This run uses the ASAP7 PDK with modified .lib files. The gates' delay, capacitance and power values were changed, so the results differ from those of the original ASAP7. The other PDK files (.lef, .gds, wire RC) are unchanged.

### config.mk
export PLATFORM = asap7
export DESIGN_NAME = mem_stage_access
export DESIGN_NICKNAME = d
export VERILOG_FILES = /design/src/rtl/mem_stage_access.sv
export SDC_FILE = /design/constraint.sdc
export NUM_CORES = 1
export LEC_CHECK = 0
export BUFFER_PORTS_ARGS = -buffer_cell BUFx2_ASAP7_75t_R
export CAP_MARGIN = 5
export CELL_PAD_IN_SITES_DETAIL_PLACEMENT = 0
export CELL_PAD_IN_SITES_GLOBAL_PLACEMENT = 2
export CORE_UTILIZATION = 37
export CORNER = TC
export CTS_CLUSTER_DIAMETER = 8
export DETAILED_ROUTE_END_ITERATION = 7
export PLACE_DENSITY = 0.88
export SYNTH_ARGS = -nofsm -noshare
export SYNTH_HDL_FRONTEND = slang
export SYNTH_SLANG_ARGS = --single-unit
export TC_NLDM_LIB_FILES = /design/modified/asap7sc7p5t_AO_RVT_TT_nldm_211120.lib /design/modified/asap7sc7p5t_INVBUF_RVT_TT_nldm_220122.lib /design/modified/asap7sc7p5t_OA_RVT_TT_nldm_211120.lib /design/modified/asap7sc7p5t_SIMPLE_RVT_TT_nldm_211120.lib /design/modified/asap7sc7p5t_SEQ_RVT_TT_nldm_220123.lib
### constraint.sdc
# times in ps, capacitances in fF
create_clock -name clk -period 610 [get_ports clk]
set_input_delay 122 -clock clk [delete_from_list [all_inputs] [get_ports clk]]
set_output_delay 122 -clock clk [all_outputs]
set_load 2 [all_outputs]
### src/rtl/mem_stage_access.sv
// MEM-stage data-memory access controller for the pipelined LC-3b.
// Takes the instruction sitting in EX/MEM and runs the data-memory
// handshake for LDB/LDW/LDI/STB/STW/STI, including the two-access indirect
// forms. It holds the pipeline until the access completes, then presents
// the formatted load result to MEM/WB.
// Request outputs are decoded from registered state only, so they are
// glitch-free with respect to the pipeline inputs and stay stable while
// the memory is waiting.
module mem_stage_access (
    input  logic        clk,
    input  logic        reset_n,
    input  logic        valid,
    input  logic [3:0]  opcode,
    input  logic [15:0] addr,
    input  logic [15:0] store_data,
    input  logic        advance,
    input  logic        mem_resp,
    input  logic [15:0] mem_rdata,
    output logic        mem_read,
    output logic        mem_write,
    output logic [15:0] mem_address,
    output logic [15:0] mem_wdata,
    output logic [1:0]  mem_byte_enable,
    output logic        stall,
    output logic [15:0] load_data
);

    localparam logic [3:0] OP_LDB = 4'b0010;
    localparam logic [3:0] OP_LDW = 4'b0110;
    localparam logic [3:0] OP_LDI = 4'b1010;
    localparam logic [3:0] OP_STB = 4'b0011;
    localparam logic [3:0] OP_STW = 4'b0111;
    localparam logic [3:0] OP_STI = 4'b1011;

    typedef enum logic [2:0] {
        S_IDLE,
        S_RD1,
        S_RD2,
        S_WR,
        S_DONE
    } state_t;

    state_t      state_q, state_d;
    logic [3:0]  op_q,    op_d;
    logic [15:0] addr_q,  addr_d;
    logic [15:0] sdata_q, sdata_d;
    logic [15:0] ptr_q,   ptr_d;
    logic [15:0] load_q,  load_d;

    // True for every opcode that touches data memory.
    function automatic logic is_mem_op(input logic [3:0] op);
        return (op == OP_LDB) || (op == OP_LDW) || (op == OP_LDI) ||
               (op == OP_STB) || (op == OP_STW) || (op == OP_STI);
    endfunction

    // Stores that write directly, without first fetching a pointer.
    function automatic logic is_direct_store(input logic [3:0] op);
        return (op == OP_STB) || (op == OP_STW);
    endfunction

    // The memory is word-addressed on the bus; drop the byte-select bit.
    function automatic logic [15:0] word_align(input logic [15:0] a);
        return {a[15:1], 1'b0};
    endfunction

    // Load formatting: LDB picks the addressed byte and sign-extends it,
    // LDW passes the word through unchanged.
    function automatic logic [15:0] format_load(input logic [3:0]  op,
                                                input logic        lsb,
                                                input logic [15:0] rdata);
        logic signed [7:0]  byte_s;
        logic signed [15:0] ext_s;
        byte_s = lsb ? rdata[15:8] : rdata[7:0];
        ext_s  = 16'(byte_s);
        return (op == OP_LDB) ? ext_s : rdata;
    endfunction

    // Next-state, latch updates and request/stall outputs.
    always_comb begin
        state_d         = state_q;
        op_d            = op_q;
        addr_d          = addr_q;
        sdata_d         = sdata_q;
        ptr_d           = ptr_q;
        load_d          = load_q;
        stall           = 1'b1;
        mem_read        = 1'b0;
        mem_write       = 1'b0;
        mem_address     = 16'h0000;
        mem_wdata       = 16'h0000;
        mem_byte_enable = 2'b00;

        case (state_q)
            S_IDLE: begin
                if (valid && is_mem_op(opcode)) begin
                    // Capture the instruction so upstream may change freely.
                    op_d    = opcode;
                    addr_d  = addr;
                    sdata_d = store_data;
                    state_d = is_direct_store(opcode) ? S_WR : S_RD1;
                end else begin
                    stall = 1'b0;
                end
            end

            S_RD1: begin
                mem_read    = 1'b1;
                mem_address = word_align(addr_q);
                if (mem_resp) begin
                    case (op_q)
                        OP_LDI: begin
                            ptr_d   = mem_rdata;
                            state_d = S_RD2;
                        end
                        OP_STI: begin
                            ptr_d   = mem_rdata;
                            state_d = S_WR;
                        end
                        default: begin
                            load_d  = format_load(op_q, addr_q[0], mem_rdata);
                            state_d = S_DONE;
                        end
                    endcase
                end
            end

            S_RD2: begin
                mem_read    = 1'b1;
                mem_address = word_align(ptr_q);
                if (mem_resp) begin
                    load_d  = mem_rdata;
                    state_d = S_DONE;
                end
            end

            S_WR: begin
                mem_write   = 1'b1;
                mem_address = (op_q == OP_STI) ? word_align(ptr_q) : word_align(addr_q);
                if (op_q == OP_STB) begin
                    // Replicate the byte on both lanes; the enable picks one.
                    mem_wdata       = {sdata_q[7:0], sdata_q[7:0]};
                    mem_byte_enable = addr_q[0] ? 2'b10 : 2'b01;
                end else begin
                    mem_wdata       = sdata_q;
                    mem_byte_enable = 2'b11;
                end
                if (mem_resp) begin
                    state_d = S_DONE;
                end
            end

            S_DONE: begin
                stall = 1'b0;
                if (advance) begin
                    state_d = S_IDLE;
                end
            end

            default: begin
                state_d = S_IDLE;
            end
        endcase
    end

    // State and instruction latches; reset abandons any in-flight request.
    always_ff @(posedge clk or negedge reset_n) begin
        if (!reset_n) begin
            state_q <= S_IDLE;
            op_q    <= 4'h0;
            addr_q  <= 16'h0000;
            sdata_q <= 16'h0000;
            ptr_q   <= 16'h0000;
            load_q  <= 16'h0000;
        end else begin
            state_q <= state_d;
            op_q    <= op_d;
            addr_q  <= addr_d;
            sdata_q <= sdata_d;
            ptr_q   <= ptr_d;
            load_q  <= load_d;
        end
    end

    assign load_data = load_q;

endmodule

### asap7_excerpts/config.mk
# From asap7/config.mk (excerpt)
# A value set with ?= is a default, which the design's own settings replace.
export DONT_USE_CELLS          = *x1p*_ASAP7* *xp*_ASAP7*
export DONT_USE_CELLS          += SDF* ICG*
export IO_PLACER_H             ?= M4
export IO_PLACER_V             ?= M5
export PLACE_DENSITY ?= 0.60
export MIN_ROUTING_LAYER       ?= M2
export MIN_CLK_ROUTING_LAYER   ?= M4
export MAX_ROUTING_LAYER       ?= M7
### asap7_excerpts/tech.lef
# From asap7/lef/asap7_tech_1x_201209.lef (excerpt)
LAYER M1
  TYPE ROUTING ;
  DIRECTION VERTICAL ;
  PITCH 0.036 ;
  WIDTH 0.018 ;
END M1
LAYER M2
  TYPE ROUTING ;
  DIRECTION HORIZONTAL ;
  WIDTH 0.018 ;
  PITCH 0.045 0.036 ;
END M2
LAYER M3
  TYPE ROUTING ;
  DIRECTION VERTICAL ;
  PITCH 0.036 ;
  WIDTH 0.018 ;
END M3
LAYER M4
  TYPE ROUTING ;
  DIRECTION HORIZONTAL ;
  PITCH 0.048 ;
  WIDTH 0.024 ;
END M4
LAYER M5
  TYPE ROUTING ;
  DIRECTION VERTICAL ;
  PITCH 0.048 ;
  WIDTH 0.024 ;
END M5
LAYER M6
  TYPE ROUTING ;
  DIRECTION HORIZONTAL ;
  PITCH 0.064 ;
  WIDTH 0.032 ;
END M6
LAYER M7
  TYPE ROUTING ;
  DIRECTION VERTICAL ;
  PITCH 0.064 ;
  WIDTH 0.032 ;
  TYPE ROUTING ;
  DIRECTION VERTICAL ;
END M7
# From asap7/lef/asap7sc7p5t_28_R_1x_220121a.lef (excerpt)
SITE asap7sc7p5t
  CLASS CORE ;
  SIZE 0.054 BY 0.270 ;
END asap7sc7p5t
### asap7_excerpts/setRC.tcl
# From asap7/setRC.tcl (excerpt)
# Resistance in kohm and capacitance in fF, per um of wire. Final timing uses extracted values instead.
set_layer_rc -layer M2 -resistance 4.62311E-02 -capacitance 1.84542E-01
set_layer_rc -layer M3 -resistance 3.63251E-02 -capacitance 1.53955E-01
set_layer_rc -layer M4 -resistance 2.03083E-02 -capacitance 1.89434E-01
set_layer_rc -layer M5 -resistance 1.93005E-02 -capacitance 1.71593E-01
set_layer_rc -layer M6 -resistance 1.18619E-02 -capacitance 1.76146E-01
set_layer_rc -layer M7 -resistance 1.25311E-02 -capacitance 1.47030E-01
set_wire_rc -signal -resistance 3.23151E-02 -capacitance 1.73323E-01
set_wire_rc -clock -resistance 5.13971E-02 -capacitance 1.44549E-01
### asap7_excerpts/modified/cells.lib
/* Modified .lib (not the original ASAP7 values) */
/* Excerpt of the modified library that the flow read. Cells: for some kinds of gate, the type with
   the most instances after synthesis (run 1). It also covers part of the worst setup path after
   layout (run 1). Delay tables are given for some arcs of that path, cut to the rows and columns
   near its slews and loads. Where several tables fit an arc's edges, the slowest sets its delay;
   tables that set no delay on this path are left out. Further tables are examples, with their first
   few index points only. All files have the units and conditions of the first. Other cells,
   attributes and tables are omitted. */
/* /design/modified/asap7sc7p5t_AO_RVT_TT_nldm_211120.lib (modified) */
library (asap7sc7p5t_AO_RVT_TT_nldm_211120) {
  delay_model : table_lookup;
  capacitive_load_unit (1,ff);
  leakage_power_unit : "1pW";
  time_unit : "1ps";
  voltage_unit : "1V";
  nom_voltage : 0.7;
  lu_table_template (delay_template_7x7_x1) {
    variable_1 : input_net_transition;
    variable_2 : total_output_net_capacitance;
  }
  power_lut_template (power_template_7x7_x1) {
    variable_1 : input_transition_time;
    variable_2 : total_output_net_capacitance;
  }
  cell (AO21x1_ASAP7_75t_R) {
    area : 0.08748;
    leakage_power () {
      value : 89.7864;
    }
    pin (Y) {
      direction : output;
      function : "(A1 * A2) + (B)";
      max_capacitance : 46.08;
      timing () {
        related_pin : "A1";
        timing_sense : positive_unate;
        timing_type : combinational;
        cell_rise (delay_template_7x7_x1) {
          index_1 ("5, 10");
          index_2 ("0.72, 1.44, 2.88");
          values ( \
            "13.9677, 16.7091, 21.6907", \
            "14.8958, 17.6359, 22.6129" \
          );
        }
      }
      internal_power () {
        related_pin : "B";
        when : "(!A1 * !A2)";
        rise_power (power_template_7x7_x1) {
          index_1 ("5, 10");
          index_2 ("0.72, 1.44");
          values ( \
            "0.109158, 0.113536", \
            "0.104665, 0.108796" \
          );
        }
      }
    }
    pin (A1) {
      direction : input;
      capacitance : 0.594947;
    }
    pin (A2) {
      direction : input;
      capacitance : 0.609921;
    }
    pin (B) {
      direction : input;
      capacitance : 0.610689;
    }
  }
}
/* /design/modified/asap7sc7p5t_INVBUF_RVT_TT_nldm_220122.lib (modified) */
library (asap7sc7p5t_INVBUF_RVT_TT_nldm_211120) {
  lu_table_template (delay_template_7x7_x1) {
    variable_1 : input_net_transition;
    variable_2 : total_output_net_capacitance;
  }
  cell (BUFx2_ASAP7_75t_R) {
    area : 0.0729;
    leakage_power () {
      value : 80.4913;
    }
    pin (Y) {
      direction : output;
      function : "A";
      max_capacitance : 92.16;
      timing () {
        related_pin : "A";
        timing_sense : positive_unate;
        timing_type : combinational;
        cell_fall (delay_template_7x7_x1) {
          index_1 ("20, 40");
          index_2 ("1.44, 2.88");
          values ( \
            "25.026, 28.1601", \
            "31.7849, 35.0927" \
          );
        }
      }
    }
    pin (A) {
      direction : input;
      capacitance : 0.480851;
    }
  }
  cell (INVx1_ASAP7_75t_R) {
    area : 0.04374;
    leakage_power () {
      value : 43.9966;
    }
    pin (Y) {
      direction : output;
      function : "!A";
      max_capacitance : 46.08;
      timing () {
        related_pin : "A";
        timing_sense : negative_unate;
        timing_type : combinational;
        cell_rise (delay_template_7x7_x1) {
          index_1 ("40, 80, 160");
          index_2 ("0.72, 1.44, 2.88");
          values ( \
            "12.8657, 16.9729, 23.1536", \
            "17.2887, 23.0611, 31.7674", \
            "23.4235, 31.4099, 43.51" \
          );
        }
      }
    }
    pin (A) {
      direction : input;
      capacitance : 0.830704;
    }
  }
}
/* /design/modified/asap7sc7p5t_OA_RVT_TT_nldm_211120.lib (modified) */
library (asap7sc7p5t_OA_RVT_TT_nldm_211120) {
  lu_table_template (delay_template_7x7_x1) {
    variable_1 : input_net_transition;
    variable_2 : total_output_net_capacitance;
  }
  cell (OA21x2_ASAP7_75t_R) {
    area : 0.10206;
    leakage_power () {
      value : 90.6892;
    }
    pin (Y) {
      direction : output;
      function : "(A1 * B) + (A2 * B)";
      max_capacitance : 92.16;
    }
    pin (A1) {
      direction : input;
      capacitance : 0.565778;
    }
    pin (A2) {
      direction : input;
      capacitance : 0.596589;
    }
    pin (B) {
      direction : input;
      capacitance : 0.584107;
    }
  }
  cell (OAI22x1_ASAP7_75t_R) {
    area : 0.1458;
    pin (Y) {
      direction : output;
      function : "(!A1 * !A2) + (!B1 * !B2)";
      max_capacitance : 46.08;
      timing () {
        related_pin : "A2";
        timing_sense : negative_unate;
        timing_type : combinational;
        when : "(!A1 * B1 * !B2)";
        cell_fall (delay_template_7x7_x1) {
          index_1 ("160, 320");
          index_2 ("0.72, 1.44, 2.88");
          values ( \
            "29.3399, 35.713, 46.1204", \
            "37.1717, 45.6272, 59.8822" \
          );
        }
      }
    }
    pin (A1) {
      direction : input;
      capacitance : 1.09168;
    }
    pin (A2) {
      direction : input;
      capacitance : 1.23236;
    }
    pin (B1) {
      direction : input;
      capacitance : 0.998323;
    }
    pin (B2) {
      direction : input;
      capacitance : 1.14423;
    }
  }
}
/* /design/modified/asap7sc7p5t_SIMPLE_RVT_TT_nldm_211120.lib (modified) */
library (asap7sc7p5t_SIMPLE_RVT_TT_nldm_211120) {
  lu_table_template (delay_template_7x7_x1) {
    variable_1 : input_net_transition;
    variable_2 : total_output_net_capacitance;
  }
  power_lut_template (power_template_7x7_x1) {
    variable_1 : input_transition_time;
    variable_2 : total_output_net_capacitance;
  }
  cell (AND2x2_ASAP7_75t_R) {
    area : 0.08748;
    leakage_power () {
      value : 127.318;
    }
    pin (Y) {
      direction : output;
      function : "(A * B)";
      max_capacitance : 92.16;
    }
    pin (A) {
      direction : input;
      capacitance : 0.488159;
    }
    pin (B) {
      direction : input;
      capacitance : 0.531585;
    }
  }
  cell (AND3x1_ASAP7_75t_R) {
    area : 0.08748;
    pin (Y) {
      direction : output;
      function : "(A * B * C)";
      max_capacitance : 46.08;
      timing () {
        related_pin : "A";
        timing_sense : positive_unate;
        timing_type : combinational;
        cell_rise (delay_template_7x7_x1) {
          index_1 ("20, 40");
          index_2 ("2.88, 5.76");
          values ( \
            "37.6917, 49.981", \
            "42.9607, 55.2719" \
          );
        }
      }
      timing () {
        related_pin : "C";
        timing_sense : positive_unate;
        timing_type : combinational;
        cell_rise (delay_template_7x7_x1) {
          index_1 ("10, 20, 40");
          index_2 ("0.72, 1.44");
          values ( \
            "25.2558, 29.1478", \
            "27.0772, 30.959", \
            "30.0952, 34.0723" \
          );
        }
      }
    }
    pin (A) {
      direction : input;
      capacitance : 0.595653;
    }
    pin (B) {
      direction : input;
      capacitance : 0.558545;
    }
    pin (C) {
      direction : input;
      capacitance : 0.557813;
    }
  }
  cell (NAND2x1_ASAP7_75t_R) {
    area : 0.08748;
    leakage_power () {
      value : 60.2154;
    }
    pin (Y) {
      direction : output;
      function : "(!A) + (!B)";
      max_capacitance : 46.08;
      timing () {
        related_pin : "A";
        timing_sense : negative_unate;
        timing_type : combinational;
        cell_rise (delay_template_7x7_x1) {
          index_1 ("5, 10");
          index_2 ("0.72, 1.44");
          values ( \
            "9.44316, 12.1406", \
            "11.0042, 13.7901" \
          );
        }
      }
    }
    pin (A) {
      direction : input;
      capacitance : 1.21793;
    }
    pin (B) {
      direction : input;
      capacitance : 1.21811;
    }
  }
  cell (NOR2x1_ASAP7_75t_R) {
    area : 0.08748;
    leakage_power () {
      value : 46.7758;
    }
    pin (Y) {
      direction : output;
      function : "(!A * !B)";
      max_capacitance : 46.08;
      timing () {
        related_pin : "A";
        timing_sense : negative_unate;
        timing_type : combinational;
        cell_rise (delay_template_7x7_x1) {
          index_1 ("5, 10, 20");
          index_2 ("0.72, 1.44, 2.88");
          values ( \
            "9.97086, 12.985, 18.923", \
            "11.5862, 14.6242, 20.593", \
            "14.151, 17.5314, 23.5323" \
          );
        }
      }
      internal_power () {
        related_pin : "B";
        rise_power (power_template_7x7_x1) {
          index_1 ("5, 10, 20");
          index_2 ("0.72, 1.44, 2.88");
          values ( \
            "0.255451, 0.260457, 0.264055", \
            "0.247352, 0.255055, 0.257192", \
            "0.241791, 0.245896, 0.250457" \
          );
        }
      }
    }
    pin (A) {
      direction : input;
      capacitance : 1.15156;
    }
    pin (B) {
      direction : input;
      capacitance : 1.16976;
    }
  }
  cell (OR3x1_ASAP7_75t_R) {
    area : 0.08748;
    leakage_power () {
      value : 42.4782;
    }
    pin (Y) {
      direction : output;
      function : "(A) + (B) + (C)";
      max_capacitance : 46.08;
      timing () {
        related_pin : "C";
        timing_sense : positive_unate;
        timing_type : combinational;
        cell_rise (delay_template_7x7_x1) {
          index_1 ("10, 20");
          index_2 ("11.52, 23.04, 46.08");
          values ( \
            "45.052, 79.5545, 148.498", \
            "47.4245, 81.9371, 150.895" \
          );
        }
      }
    }
    pin (A) {
      direction : input;
      capacitance : 0.621084;
    }
    pin (B) {
      direction : input;
      capacitance : 0.580715;
    }
    pin (C) {
      direction : input;
      capacitance : 0.581015;
    }
  }
  cell (TIEHIx1_ASAP7_75t_R) {
    area : 0.04374;
    leakage_power () {
      value : 0.622551;
    }
    pin (H) {
      direction : output;
      function : "1";
    }
  }
  cell (XOR2x2_ASAP7_75t_R) {
    area : 0.16038;
    leakage_power () {
      value : 193.829;
    }
    pin (Y) {
      direction : output;
      function : "(A * !B) + (!A * B)";
      max_capacitance : 92.16;
      timing () {
        related_pin : "A";
        timing_sense : positive_unate;
        timing_type : combinational;
        when : "!B";
        cell_rise (delay_template_7x7_x1) {
          index_1 ("5, 10, 20");
          index_2 ("1.44, 2.88, 5.76");
          values ( \
            "17.022, 19.9089, 24.8565", \
            "17.9134, 20.7983, 25.7458", \
            "19.5663, 22.4377, 27.368" \
          );
        }
      }
    }
    pin (A) {
      direction : input;
      capacitance : 1.05896;
    }
    pin (B) {
      direction : input;
      capacitance : 1.11784;
    }
  }
}
/* /design/modified/asap7sc7p5t_SEQ_RVT_TT_nldm_220123.lib (modified) */
library (asap7sc7p5t_SEQ_RVT_TT_nldm_220123) {
  lu_table_template (delay_template_7x7) {
    variable_1 : input_net_transition;
    variable_2 : total_output_net_capacitance;
  }
  power_lut_template (passive_power_template_7x1) {
    variable_1 : input_transition_time;
  }
  cell (DFFASRHQNx1_ASAP7_75t_R) {
    area : 0.37908;
    leakage_power () {
      value : 167.362;
    }
    pin (QN) {
      direction : output;
      function : "IQN";
      max_capacitance : 46.08;
      timing () {
        related_pin : "CLK";
        timing_sense : non_unate;
        timing_type : rising_edge;
        cell_fall (delay_template_7x7) {
          index_1 ("20, 40");
          index_2 ("2.88, 5.76, 11.52");
          values ( \
            "76.6446, 90.882, 113.801", \
            "82.6523, 96.894, 119.829" \
          );
        }
      }
    }
    pin (CLK) {
      direction : input;
      capacitance : 0.513818;
      internal_power () {
        when : "(!D * !RESETN * !SETN * !QN)";
        rise_power (passive_power_template_7x1) {
          index_1 ("5, 10, 20");
          values ( \
            "0.328427, 0.324853, 0.31885" \
          );
        }
      }
    }
    pin (D) {
      direction : input;
      capacitance : 0.623464;
    }
    pin (RESETN) {
      direction : input;
      capacitance : 0.821167;
    }
    pin (SETN) {
      direction : input;
      capacitance : 1.19819;
    }
    ff (IQN,IQNN) {
      clear : "!SETN";
      clocked_on : "CLK";
      next_state : "!D";
      preset : "!RESETN";
    }
  }
}
The following results are with the modified .lib, not the original.
# After elaboration in Yosys (flattened, before gate mapping)
# Cells that the tools add are included.
# Widths: inputs -> output; s select.
word_totals:
  out_inout_bits: 53
  word_cells: 66
  mem_count: 0
  latch_bits: 0
  mem_bits_ro: 0
  in_bits: 57
  regBits: 71
  ramBits: 0
classes:
  n_reduce_logical: 16
  n_div: 0
  magnitude_cmp: 0
  bitwise: 0
  n_eq_ne: 20
  shift: 0
  addsub: 0
  n_mul: 0
  muxes: 24
ops:
  columns: ["cell", "n"]
  rows:
  - ["$mux 16", 7]
  - ["$pmux 16 s3", 1]
  - ["$pmux 16 s2", 1]
  - ["$eq 4x2->1 const B", 4]
  - ["$eq 4x4->1 const B", 4]
  - ["$mux 3", 4]
  - ["$pmux 3 s4", 1]
  - ["$ne 2x2->1 const B", 5]
  - ["$eq 4x3->1 const B", 2]
  - ["$mux 2", 4]
  - ["$mux 8", 1]
  - ["$reduce_and 4->1", 2]
  - ["$eq 3x2->1 const B", 2]
  - ["$logic_or 1x1->1", 6]
  - ["$pmux 3 s2", 1]
  - ["$reduce_or 2->1", 3]
  - ["$eq 3x1->1 const B", 1]
  - ["$eq 3x3->1 const B", 1]
  - ["$logic_not 3->1", 1]
  - ["$mux 1", 3]
  - ["$reduce_and 3->1", 1]
  - ["$ne 2x1->1 const B", 1]
  - ["$pmux 1 s2", 1]
  - ["$reduce_and 2->1", 1]
  - ["other kinds (2)", 2]

# Depth between registers and ports, before layout
# Gate-level depths: netlist (run 1).
logic_depth:
  ltp_word: 9
  mapped_depth: 8
  ltp_nobuf: 5

# Least setup slack after synthesis (run 1)
# OpenSTA, ideal clock, no wires.
synth_path:
  path_kind: "input to output"
  start: "input port opcode[1]"
  end: "output port stall"
  cell_stages: 5
  t_required_ps: 488.0
  path_slack_ps: 230.7
  n_path_buf: 2
  t_arrival_ps: 257.3
  path_cell_list: "AND4x1 OA211x2 BUFx6f BUFx2 OR2x2"
synth_via:
  elab_chain_len: 9
  word_cells_on_any_way: 14
  classes_between: "6 x eq/ne; 2 x mux; 6 x reduce/logical"
synth_rtl:
  columns: ["item", "line_no", "source"]
  rows:
  - ["start, declared", "13", "input logic [3:0] opcode,"]
  - ["$eq 4x2->1 or $eq 4x3->1 (tied branches)", "52", "return (op == OP_LDB) || (op == OP_LDW) || (op == OP_LDI) ||"]
  - ["$logic_or 1x1->1 (3 in a row)", "52", null]
  - ["$logic_or 1x1->1", "53", "(op == OP_STB) || (op == OP_STW) || (op == OP_STI);"]
  - ["$logic_or 1x1->1 (*)", "53", null]
  - ["$logic_and 1x1->1 (*)", "95", "if (valid && is_mem_op(opcode)) begin"]
  - ["$mux 1 (*)", "95", null]
  - ["$pmux 1 s2 (*)", "93", "case (state_q)"]
  - ["end, declared", "24", "output logic stall,"]
# Mark *: on every way between the ends. The rest lies on a longest branch, timed or not.

# Final worst setup path (run 1)
layout_path:
  start: "register op_q[3]"
  end: "output port mem_address[14]"
layout_via:
  elab_chain_len: 3
layout_rtl:
  columns: ["item", "line_no", "source"]
  rows:
  - ["start, declared", "44", "logic [3:0] op_q, op_d;"]
  - ["start signal, assigned", "176", "op_q <= op_d;"]
  - ["$eq 4x4->1", "138", "mem_address = (op_q == OP_STI) ? word_align(ptr_q) : word_align(addr_q);"]
  - ["$mux 16", "138", null]
  - ["$pmux 16 s3", "93", null]
  - ["end, declared", "21", "output logic [15:0] mem_address,"]
# Every way passes these cells.

# Cells and area after synthesis (run 1), for the excerpt's cell types
synth_cell_usage:
  columns: ["lib_cell", "n", "total_area_um2"]
  rows:
  - ["DFFASRHQNx1", 70, 26.536]
  - ["AO21x1", 63, 5.511]
  - ["NOR2x1", 51, 4.461]
  - ["INVx1", 37, 1.618]
  - ["NAND2x1", 28, 2.449]
  - ["OA21x2", 18, 1.837]
  - ["BUFx2", 17, 1.239]
  - ["AND2x2", 16, 1.400]
  - ["OAI22x1", 15, 2.187]
  - ["AND3x1", 7, 0.612]
  - ["OR3x1", 3, 0.262]
  - ["XOR2x2", 1, 0.160]
  - ["TIEHIx1", 1, 0.044]
  - ["other types (14)", 39, 4.505]
  - ["all cells", 366, 52.823]

# Cell delays on the worst setup path of the routed design (run 1)
# Extracted parasitics: loads include the wires, and delays are computed at the effective capacitance, not at the whole load.
layout_launch:
  path_kind: "register to output"
  launch_clock_arrival_ps: 65.7
layout_arcs:
  columns: ["lib_cell", "pins", "edges", "wire_delay_in_ps", "input_transition_ps", "load_fF", "cell_delay_ps"]
  rows:
  - ["DFFASRHQNx1", "CLK to QN", "rise to fall", 0.0, 24.3, 3.49, 80.9]
  - ["INVx1", "A to Y", "fall to rise", 0.2, 45.6, 1.46, 17.9]
  - ["AND3x1", "A to Y", "rise to rise", 0.1, 20.3, 3.05, 38.4]
  - ["AND3x1", "C to Y", "rise to rise", 0.2, 34.9, 0.85, 30.0]
  - ["OR3x1", "C to Y", "rise to rise", 0.1, 15.0, 21.83, 70.8]
  - ["OAI22x1", "A2 to Y", "rise to fall", 12.5, 164.4, 0.80, 30.3]
  - ["BUFx2", "A to Y", "fall to fall", 0.1, 36.9, 2.38, 32.7]
layout_capture:
  t_arrival_ps: 380.0
  t_required_ps: 488.0
  path_slack_ps: 108.0

The following results are with the modified .lib, not the original.
==> flow_summary.json, run 1 <==
{
  "max_stage_delay_ps": 81,
  "ant_nets": 0,
  "wl_m3_microns": 527,
  "firstDrtPassIters": 4,
  "critical_path_class": "reg2out",
  "crit_slowest_cell": "DFFASRHQNx1",
  "p_per_area_nw_per_um2": 12900,
  "hp-class": "in2reg",
  "wl_m4_microns": 96,
  "die_w_microns": 13.9,
  "critPathRequiredTime_ps": 488,
  "synth.distinct_cells": 27,
  "grt_pass1_vias": 3682,
  "dp_hpwl_microns": 878,
  "synth_warnings": 1,
  "clk_pin_slew_ps": 27,
  "syn-instance-count": 366,
  "status": "completed",
  "seqCellArea_sq_um": 26.5,
  "synth-seq-area-share_pct": 50.2,
  "initial_core_util_pct": 38.3,
  "place.gp.congestion": 0.560,
  "cts_tree": "done",
  "cap_violations": 0,
  "worst-endpoint-arrival_ps": 380,
  "ff2ff_path_depth": 6,
  "setup_violations": 0,
  "insertion_delay_ps": 66,
  "drv_slew": 0,
  "grt_pass1_wl_mm": 1.84,
  "postCtsResizedCells": 0,
  "cp-startpoint": "op_q[3]",
  "viasPerCell": 6.33,
  "drt_iter0_markers": 157,
  "cp-endpoint": "mem_address[14]",
  "fp.dieH_microns": 13.9,
  "cp_top_family": "simple AND/OR/NAND/NOR gates",
  "synth_area_per_cell_sq_um": 0.144,
  "ir_worst_vdd_v": 0.00264,
  "num_rows": 43,
  "fin_tns_setup_ps": 0,
  "path_common_cell": "AND3x1",
  "n_fill_cell": 750,
  "boundaryPins": 110,
  "timing.final.hold_violations": 0,
  "grt_use_total_pct": 7.57,
  "min_period_over_period_pct": 82.3,
  "multi_input_area_sq_um": 22.4,
  "crit_path_start_kind": "register",
  "rrSetupSlack_ps": 252,
  "root_buffer": "BUFx4",
  "worst_slew_pin_slew_ps": 254,
  "wl_m2_microns": 475,
  "path_cells": "INVx1 > AND3x1 > AND3x1 > OR3x1 > OAI22x1 > BUFx2",
  "htree_levels": 3,
  "p_leak_nw": 26.7,
  "r2r-start": "state_q[2]",
  "r2r-end": "state_q[0]",
  "postCtsSetupRepairBufs": 0,
  "cts_buffers": 9,
  "grt_overflow": 0,
  "period_minus_slack_ps": 502,
  "num_vias": 3935,
  "syn_to_final_growth_pct": 25.2,
  "diodes": 0,
  "dieArea_sq_um": 195,
  "grt_max_degree": 73,
  "drt-total-wl_mm": 1.18,
  "cp-end-kind": "output port",
  "core_area_sq_um": 138,
  "critical_path_buf_inv_count": 2,
  "drive_gt1_share_pct": 32.8,
  "cts_buffer_depth": 2,
  "skew_ps": 3.74,
  "relSlewSlack_pct": 20.6,
  "drc": 0,
  "cts_hold_repair.buffers": 0,
  "worst-path-max-fanout": 15,
  "syn_area_sq_um": 52.8,
  "worst-path-stages": 6,
  "rsz0062_at_grt": "false",
  "synth-seq-cells": 70,
  "port_buffers": 108,
  "fin_nets": 588,
  "cts_sinks": 70,
  "finalPower_mw": 0.856,
  "wl_per_cell_microns": 1.90,
  "fmax_mhz": 1990
}
-- per-layer routing --
layer / vias up / track usage (%) / part of all wire (%)
M1: 1475 / - / -
M2: 2132 / 17.3 / 40
M3: 242 / 13.5 / 45
M4: 86 / 2.59 / 8.1
M5: 0 / 4.20 / 6.9
M6: 0 / 0 / 0
M7: - / 0 / 0
-- kinds of logic after synthesis --
logic type | after synthesis | share of synthesized area [%]
AOI/OAI and AO/OA | 117 | 23.0
xor gates and xnor gates | 1 | 0.304
buffers and inverters | 63 | 7.23
other | 2 | 0.166
and+or+nand+nor | 113 | 19.1
DFF | 70 | 50.2
-- sequential cells by signal, indices dropped and copies added, names as in the netlist --
| signal | flops |
|---|---|
| addr_q | 16 |
| load_data | 16 |
| op_q | 4 |
| ptr_q | 15 |
| sdata_q | 16 |
| state_q | 3 |
-- cell type report --
class                   instances  area share, %
well taps                      86           3.79
clock inverters                 4          0.441
clock buffers                  12           2.25
multi-input cells             231           33.8
repair buffers                111           12.4
tie cells                      71           4.70
inverters                      37           2.45
flip-flops and latches         70           40.1
-- where the power goes --
group	switching (mW)	internal (mW)	total, mW
clock	0.0539	0.0523	0.106
combinational	0.181	0.207	0.388
sequential	0.0726	0.289	0.362
-- placed cells by master (no fill, tap or decap), types with 2 or more instances in the layout --
cell / n
OAI22x1: 15
OR2x2: 2
INVx3: 2
BUFx4: 10
AND3x1: 7
NAND3x1: 2
NOR2x1: 51
BUFx3: 2
AO32x1: 8
TIEHIx1: 70
AND2x2: 16
NAND2x1: 28
OA21x2: 18
AO21x1: 63
AND4x1: 3
INVx1: 37
OR3x1: 3
BUFx2: 108
DFFASRHQNx1: 70
OA211x2: 9
BUFx6f: 2
-- through the flow --
| step | hold slack, ps | worst slack [ps] | instance area [sq um] | util (%) | instances |
|---|---|---|---|---|---|
| finish | 68.3 | 108 | 66.1 | 47.9 | 622 |
| floorplan | 74.1 | 231 | 55.8 | - | 435 |
| CTS | 65.2 | 108 | 66.1 | 47.9 | 622 |
| global placement | 76.1 | 195 | 64.3 | 46.6 | 606 |
| global route | 61.4 | 89.3 | 66.1 | 47.9 | 622 |
| detailed placement | 75.7 | 186 | 64.3 | 46.6 | 606 |
-- synth_stat cells --
cell / n / area (sq um)
INVx1: 37 / 1.62
BUFx2: 17 / 1.24
TIEHIx1: 1 / 0.0437
OR4x1: 1 / 0.102
BUFx6f: 2 / 0.292
OA21x2: 18 / 1.84
AND4x1: 3 / 0.306
AO21x2: 1 / 0.102
AO211x2: 1 / 0.233
NOR2x1: 51 / 4.46
AO221x2: 1 / 0.160
AO21x1: 63 / 5.51
AND3x1: 7 / 0.612
OAI22x1: 15 / 2.19
AO32x1: 8 / 0.933
BUFx4f: 2 / 0.233
NAND3x1: 2 / 0.321
AND2x2: 16 / 1.40
OR2x2: 2 / 0.175
BUFx3: 5 / 0.437
OAI21x1: 1 / 0.117
OR3x1: 3 / 0.262
DFFASRHQNx1: 70 / 26.5
TIELOx1: 1 / 0.0437
XOR2x2: 1 / 0.160
NAND2x1: 28 / 2.45
OA211x2: 9 / 1.05
-- worst min-delay path by stage --
| stage | endpoint | from | cells past startpoint | slack (ps) |
|---|---|---|---|---|
| global route | addr_q[15] | addr[15] | 2 | 61 |
| CTS | addr_q[15] | addr[15] | 2 | 65 |
| detailed placement | load_data[15] | load_data[15] | 2 | 76 |
| global placement | load_data[11] | load_data[11] | 2 | 76 |
| floorplan | load_data[10] | load_data[10] | 2 | 74 |
| finish | addr_q[15] | addr[15] | 2 | 68 |
Power figures use the tool's default switching activity.
==> run 2: changes to the inputs <==
--- a/config.mk
+++ b/config.mk
@@ -9,11 +9,11 @@
 export CAP_MARGIN = 5
 export CELL_PAD_IN_SITES_DETAIL_PLACEMENT = 0
 export CELL_PAD_IN_SITES_GLOBAL_PLACEMENT = 2
-export CORE_UTILIZATION = 37
+export CORE_UTILIZATION = 35
 export CORNER = TC
 export CTS_CLUSTER_DIAMETER = 8
 export DETAILED_ROUTE_END_ITERATION = 7
-export PLACE_DENSITY = 0.88
+export PLACE_DENSITY = 0.84
 export SYNTH_ARGS = -nofsm -noshare
 export SYNTH_HDL_FRONTEND = slang
 export SYNTH_SLANG_ARGS = --single-unit
==> constraint.sdc (replaced) <==
# times in ps, capacitances in fF
create_clock -name clk -period 491 [get_ports clk]
set_input_delay 98.2 -clock clk [delete_from_list [all_inputs] [get_ports clk]]
set_output_delay 98.2 -clock clk [all_outputs]
set_load 2 [all_outputs]
The following results are with the modified .lib, not the original.
==> run 2 against run 1 <==
  * Worst setup slack lost 87 ps
  * Via count decreased by 0.86%
  * Clock skew increased by 0.072 ps
  * Clock-buffer cell count is 1 higher
  * Worst hold slack got worse by 26 ps
  * Cell area rose by 0.15%
  * Routed wire length up 3.7%
  * Non-clock buffer count did not move
  * Power grew 24%
  * Core utilization shrank 3.5 points
  * Sequential power is 25% higher
==> flow_summary.json, run 2 (same netlist as run 1, synthesis figures left out) <==
{
  "min_period_over_period_pct": 95.7,
  "critical_path_buf_inv_count": 2,
  "worst-path-stages": 6,
  "cts_hold_repair.buffers": 0,
  "cts_sinks": 70,
  "grt_pass1_vias": 3685,
  "die_w_microns": 14.3,
  "p_comb_share_pct": 45.7,
  "initial_core_util_pct": 35.5,
  "status": "completed",
  "ff2ff_path_depth": 5,
  "relSlewSlack_pct": 48.1,
  "post-place-ws_ps": 97.8,
  "grt_pass1_wl_mm": 1.93,
  "worst_slew_pin_slew_ps": 166,
  "fin_nets": 588,
  "multi_input_area_sq_um": 22.4,
  "cts_tree": "done",
  "power_frac_seq_pct": 42.7,
  "htree_levels": 3,
  "root_buffer": "BUFx4",
  "cp-startpoint": "op_q[3]",
  "worst-endpoint-arrival_ps": 372,
  "fin_tns_setup_ps": 0,
  "port_buffers": 108,
  "p_clk_share_pct": 11.6,
  "syn_to_final_growth_pct": 25.4,
  "critical_path_class": "reg2out",
  "setup_violations": 0,
  "firstDrtPassIters": 2,
  "place.gp.congestion": 0.529,
  "final_common_cell": "BUFx2",
  "insertion_delay_ps": 66,
  "drt-total-wl_mm": 1.22,
  "drv_slew": 0,
  "ir_worst_vdd_v": 0.00288,
  "dpl_cell_area_sq_um": 64.6,
  "p_sw_mw": 0.383,
  "n_fill_cell": 805,
  "wl_per_cell_microns": 1.96,
  "internal_power_mw": 0.677,
  "core_area_sq_um": 149,
  "skew_ps": 3.81,
  "setup_ws_ps": 21.2,
  "boundaryPins": 110,
  "crit_path_start_kind": "register",
  "num_rows": 45,
  "path_cells": "INVx1 > AND3x1 > AND3x1 > OR3x1 > OAI22x1 > BUFx2",
  "swShare_pct": 36.1,
  "p_per_area_nw_per_um2": 16000,
  "drive_gt1_share_pct": 32.8,
  "cp_top_family": "simple AND/OR/NAND/NOR gates",
  "grt_use_total_pct": 7.50,
  "r2r-start": "state_q[2]",
  "postCtsResizedCells": 0,
  "fmax_mhz": 2130,
  "cts_buffers": 9,
  "r2r-end": "addr_q[6]",
  "period_minus_slack_ps": 470,
  "grt_overflow": 0,
  "dp_hpwl_microns": 925,
  "cap_violations": 0,
  "worst-path-max-fanout": 15,
  "grt_max_degree": 65,
  "fp.dieH_microns": 14.3,
  "final_cell_mix": "108 x BUFx2, 70 x DFFASRHQNx1, 70 x TIEHIx1",
  "num_vias": 3901,
  "cp-end-kind": "output port",
  "diodes": 0,
  "crit_slowest_cell": "DFFASRHQNx1",
  "dieArea_sq_um": 204,
  "p_leak_nw": 26.7,
  "viasPerCell": 6.23,
  "max_stage_delay_ps": 81,
  "cts_buffer_depth": 2,
  "holdWs_ps": 42.2,
  "ant_nets": 0,
  "rrSetupSlack_ps": 140,
  "critPathRequiredTime_ps": 393,
  "fin_area_sq_um": 66.2,
  "rsz0062_at_grt": "false",
  "drc": 0,
  "clk_pin_slew_ps": 25,
  "postCtsSetupRepairBufs": 0,
  "seqCellArea_sq_um": 26.5,
  "path_common_cell": "AND3x1",
  "cp-endpoint": "mem_address[5]",
  "drt_iter0_markers": 148,
  "timing.final.hold_violations": 0,
  "hp-class": "in2async"
}
==> run 2: cell count changes in the layout (fill, tap and decap cells not counted), sizes merged <==
cell,change
BUF,+1
INV,-1
==> run 2: worst min-delay path by stage <==
stage | start | to | slack [ps] | cells after the start
2_1_floorplan | load_data[10] | load_data[10] | 74 | 2
3_3_place_gp | load_data[8] | load_data[8] | 76 | 2
4_1_cts | store_data[3] | sdata_q[3] | 43 | 2
3_5_place_dp | load_data[6] | load_data[6] | 76 | 2
6_report | reset_n | load_data[3] | 42 | 1
5_1_grt | store_data[2] | sdata_q[2] | 39 | 2
==> run 2: area by class of cell <==
cell class              count  share of cell area [%]
well taps                  90                    3.96
flip-flops and latches     70                    40.1
clock inverters             3                   0.286
multi-input cells         231                    33.8
tie cells                  71                    4.69
inverters                  37                    2.44
clock buffers              13                    2.20
repair buffers            111                    12.5
==> run 2: power groups by stage <==
stage               logic, mW  clock network (mW)  registers (mW)
floorplan               0.413                   0           0.441
global route            0.509               0.132           0.458
finish                  0.484               0.123           0.452
detailed placement      0.484                   0           0.459
global placement        0.481                   0           0.459
CTS                     0.487               0.126           0.453
==> run 2: routing by layer <==
metal | share of wire, % | GRT usage [%] | wire [microns]
M2 | 40 | 17.1 | 485
M3 | 45 | 13.4 | 551
M4 | 9.5 | 3.04 | 116
M5 | 5.7 | 3.51 | 70
M6 | 0 | 0 | 0
M7 | 0 | 0 | 0
==> run 2: per-stage QoR <==
stage                     power [mW]  util [%]  instances
after floorplan                0.854         -        435
after global placement         0.940      43.4        610
after detailed placement       0.943      43.4        610
after CTS                       1.07      44.5        626
after global routing            1.10      44.5        626
final                           1.06      44.5        626
==> run 3: changes to the inputs <==
--- a/config.mk
+++ b/config.mk
@@ -7,9 +7,7 @@
 export LEC_CHECK = 0
 export BUFFER_PORTS_ARGS = -buffer_cell BUFx2_ASAP7_75t_R
 export CAP_MARGIN = 5
-export CELL_PAD_IN_SITES_DETAIL_PLACEMENT = 0
-export CELL_PAD_IN_SITES_GLOBAL_PLACEMENT = 2
-export CORE_UTILIZATION = 35
+export CORE_UTILIZATION = 54
 export CORNER = TC
 export CTS_CLUSTER_DIAMETER = 8
 export DETAILED_ROUTE_END_ITERATION = 7
The following results are with the modified .lib, not the original.
==> run 3 against run 2 <==
  * Worst setup slack better by 3.5 ps
  * Sequential cell count unchanged
  * Clock-buffer cell count up 1
  * Clock power up 17%
  * Register-to-register slack about the same
  * Critical path depth down 1
  * Sequential share of layout area about the same
  * Sequential power down 0.9%
  * Fmax up 0.75%
==> flow_summary.json, run 3 (same netlist as run 1, synthesis figures left out) <==
{
  "grt_pass1_wl_mm": 1.80,
  "worst_slew_pin_slew_ps": 176,
  "r2r-end": "state_q[0]",
  "holdWs_ps": 31.2,
  "ff2ff_path_depth": 6,
  "drt-total-wl_mm": 1.12,
  "dp_hpwl_microns": 833,
  "finalPower_mw": 1.08,
  "min_period_over_period_pct": 95.0,
  "cts_hold_repair.buffers": 0,
  "wl_per_cell_microns": 1.83,
  "num_rows": 36,
  "worst-endpoint-arrival_ps": 368,
  "critPathRequiredTime_ps": 393,
  "boundaryPins": 110,
  "grt_use_total_pct": 9.99,
  "rsz0062_at_grt": "false",
  "fin_nets": 590,
  "period_minus_slack_ps": 466,
  "timing.final.hold_violations": 0,
  "num_vias": 3954,
  "viasPerCell": 6.48,
  "root_buffer": "BUFx2",
  "initial_core_util_pct": 55.3,
  "r2r-start": "state_q[2]",
  "crit_slowest_cell": "DFFASRHQNx1",
  "grt_max_degree": 73,
  "htree_levels": 3,
  "p_leak_nw": 27.2,
  "cts_buffers": 9,
  "cp_top_family": "flip-flops",
  "p_per_area_nw_per_um2": 16300,
  "postCtsSetupRepairBufs": 0,
  "worst-path-max-fanout": 15,
  "insertion_delay_ps": 68,
  "core_area_sq_um": 95.5,
  "final_common_cell": "BUFx2",
  "clk_pin_slew_ps": 43,
  "place.gp.congestion": 0.541,
  "drive_gt1_share_pct": 33.1,
  "drc": 0,
  "fmax_mhz": 2140,
  "crit_path_start_kind": "register",
  "wl_m2_microns": 363,
  "hp-class": "in2async",
  "ant_nets": 0,
  "rrSetupSlack_ps": 138,
  "cap_violations": 0,
  "max_stage_delay_ps": 94,
  "cts_sinks": 70,
  "status": "completed",
  "relSlewSlack_pct": 44.9,
  "cts_tree": "done",
  "postCtsResizedCells": 0,
  "setup_violations": 0,
  "ir_worst_vdd_v": 0.00453,
  "dieArea_sq_um": 141,
  "critical_path_buf_inv_count": 2,
  "port_buffers": 108,
  "drv_slew": 0,
  "path_cells": "INVx1 > OAI21x1 > NAND3x1 > OAI22x1 > BUFx2",
  "fp.dieH_microns": 11.9,
  "firstDrtPassIters": 4,
  "wl_m3_microns": 523,
  "grt_overflow": 0,
  "critical_path_class": "reg2out",
  "skew_ps": 6.42,
  "grt_pass1_vias": 3831,
  "postLayoutCoreUtil_pct": 69.3,
  "diodes": 0,
  "wl_m4_microns": 131,
  "fin_tns_setup_ps": 0,
  "die_w_microns": 11.9,
  "cts_buffer_depth": 2,
  "cp-end-kind": "output port",
  "syn_to_final_growth_pct": 25.3,
  "drt_iter0_markers": 194,
  "final_cell_mix": "117 x BUFx2, 70 x DFFASRHQNx1, 70 x TIEHIx1"
}
==> run 3: changes by cell type in the layout (fill, tap and decap cells not counted), sizes merged <==
cell / delta
BUF: +3
INV: -1
==> run 3: worst max path at each step <==
| stage | start | endpoint | depth (start not counted) |
|---|---|---|---|
| final | state_q[0] | mem_address[8] | 5 |
| after global routing | state_q[0] | mem_address[12] | 5 |
| after floorplan | op_q[3] | mem_address[10] | 7 |
| after CTS | state_q[0] | mem_address[8] | 5 |
| after detailed placement | state_q[0] | mem_address[8] | 5 |
| after global placement | op_q[3] | mem_address[14] | 7 |
==> run 3: layout make-up <==
class | instances | area [sq um]
clock buffer | 14 | 1.87
clock inverter | 2 | 0.160
fill | 523 | 29.3
inverter | 37 | 1.62
multi-input combinational | 231 | 22.4
sequential | 70 | 26.5
tap | 72 | 2.10
tie | 71 | 3.11
timing repair buffer | 113 | 8.43
==> run 3: stage by stage <==
step | instance area [sq um] | instances | setup slack, ps
global placement | 64.2 | 594 | 117
CTS | 66.2 | 610 | 26.9
detailed placement | 64.2 | 594 | 110
global route | 66.2 | 610 | 9.84
floorplan | 55.8 | 435 | 140
finish | 66.2 | 610 | 24.7
==> run 3: worst reg2reg max path: stages, from the launching register on <==
cell and delay (ps):
DFFASRHQNx1 108, AND4x1 48, OA211x2 33, BUFx6f 49, AO221x2 49, AND4x1 34, AO21x2 16
==> run 3: metal layers <==
metal,global-route usage [%],up-vias
M1,-,1479
M2,22.0,2100
M3,19.0,285
M4,3.61,88
M5,5.12,2
M6,0,0
M7,0,-
==> run 3: where the power goes <==
group | leakage [nW] | total [mW] | switching [mW] | internal, mW
logic | 18.3 | 0.487 | 0.228 | 0.259
registers | 7.20 | 0.448 | 0.0909 | 0.358
clock network | 1.61 | 0.144 | 0.0669 | 0.0770
total | 27.2 | 1.08 | 0.385 | 0.694
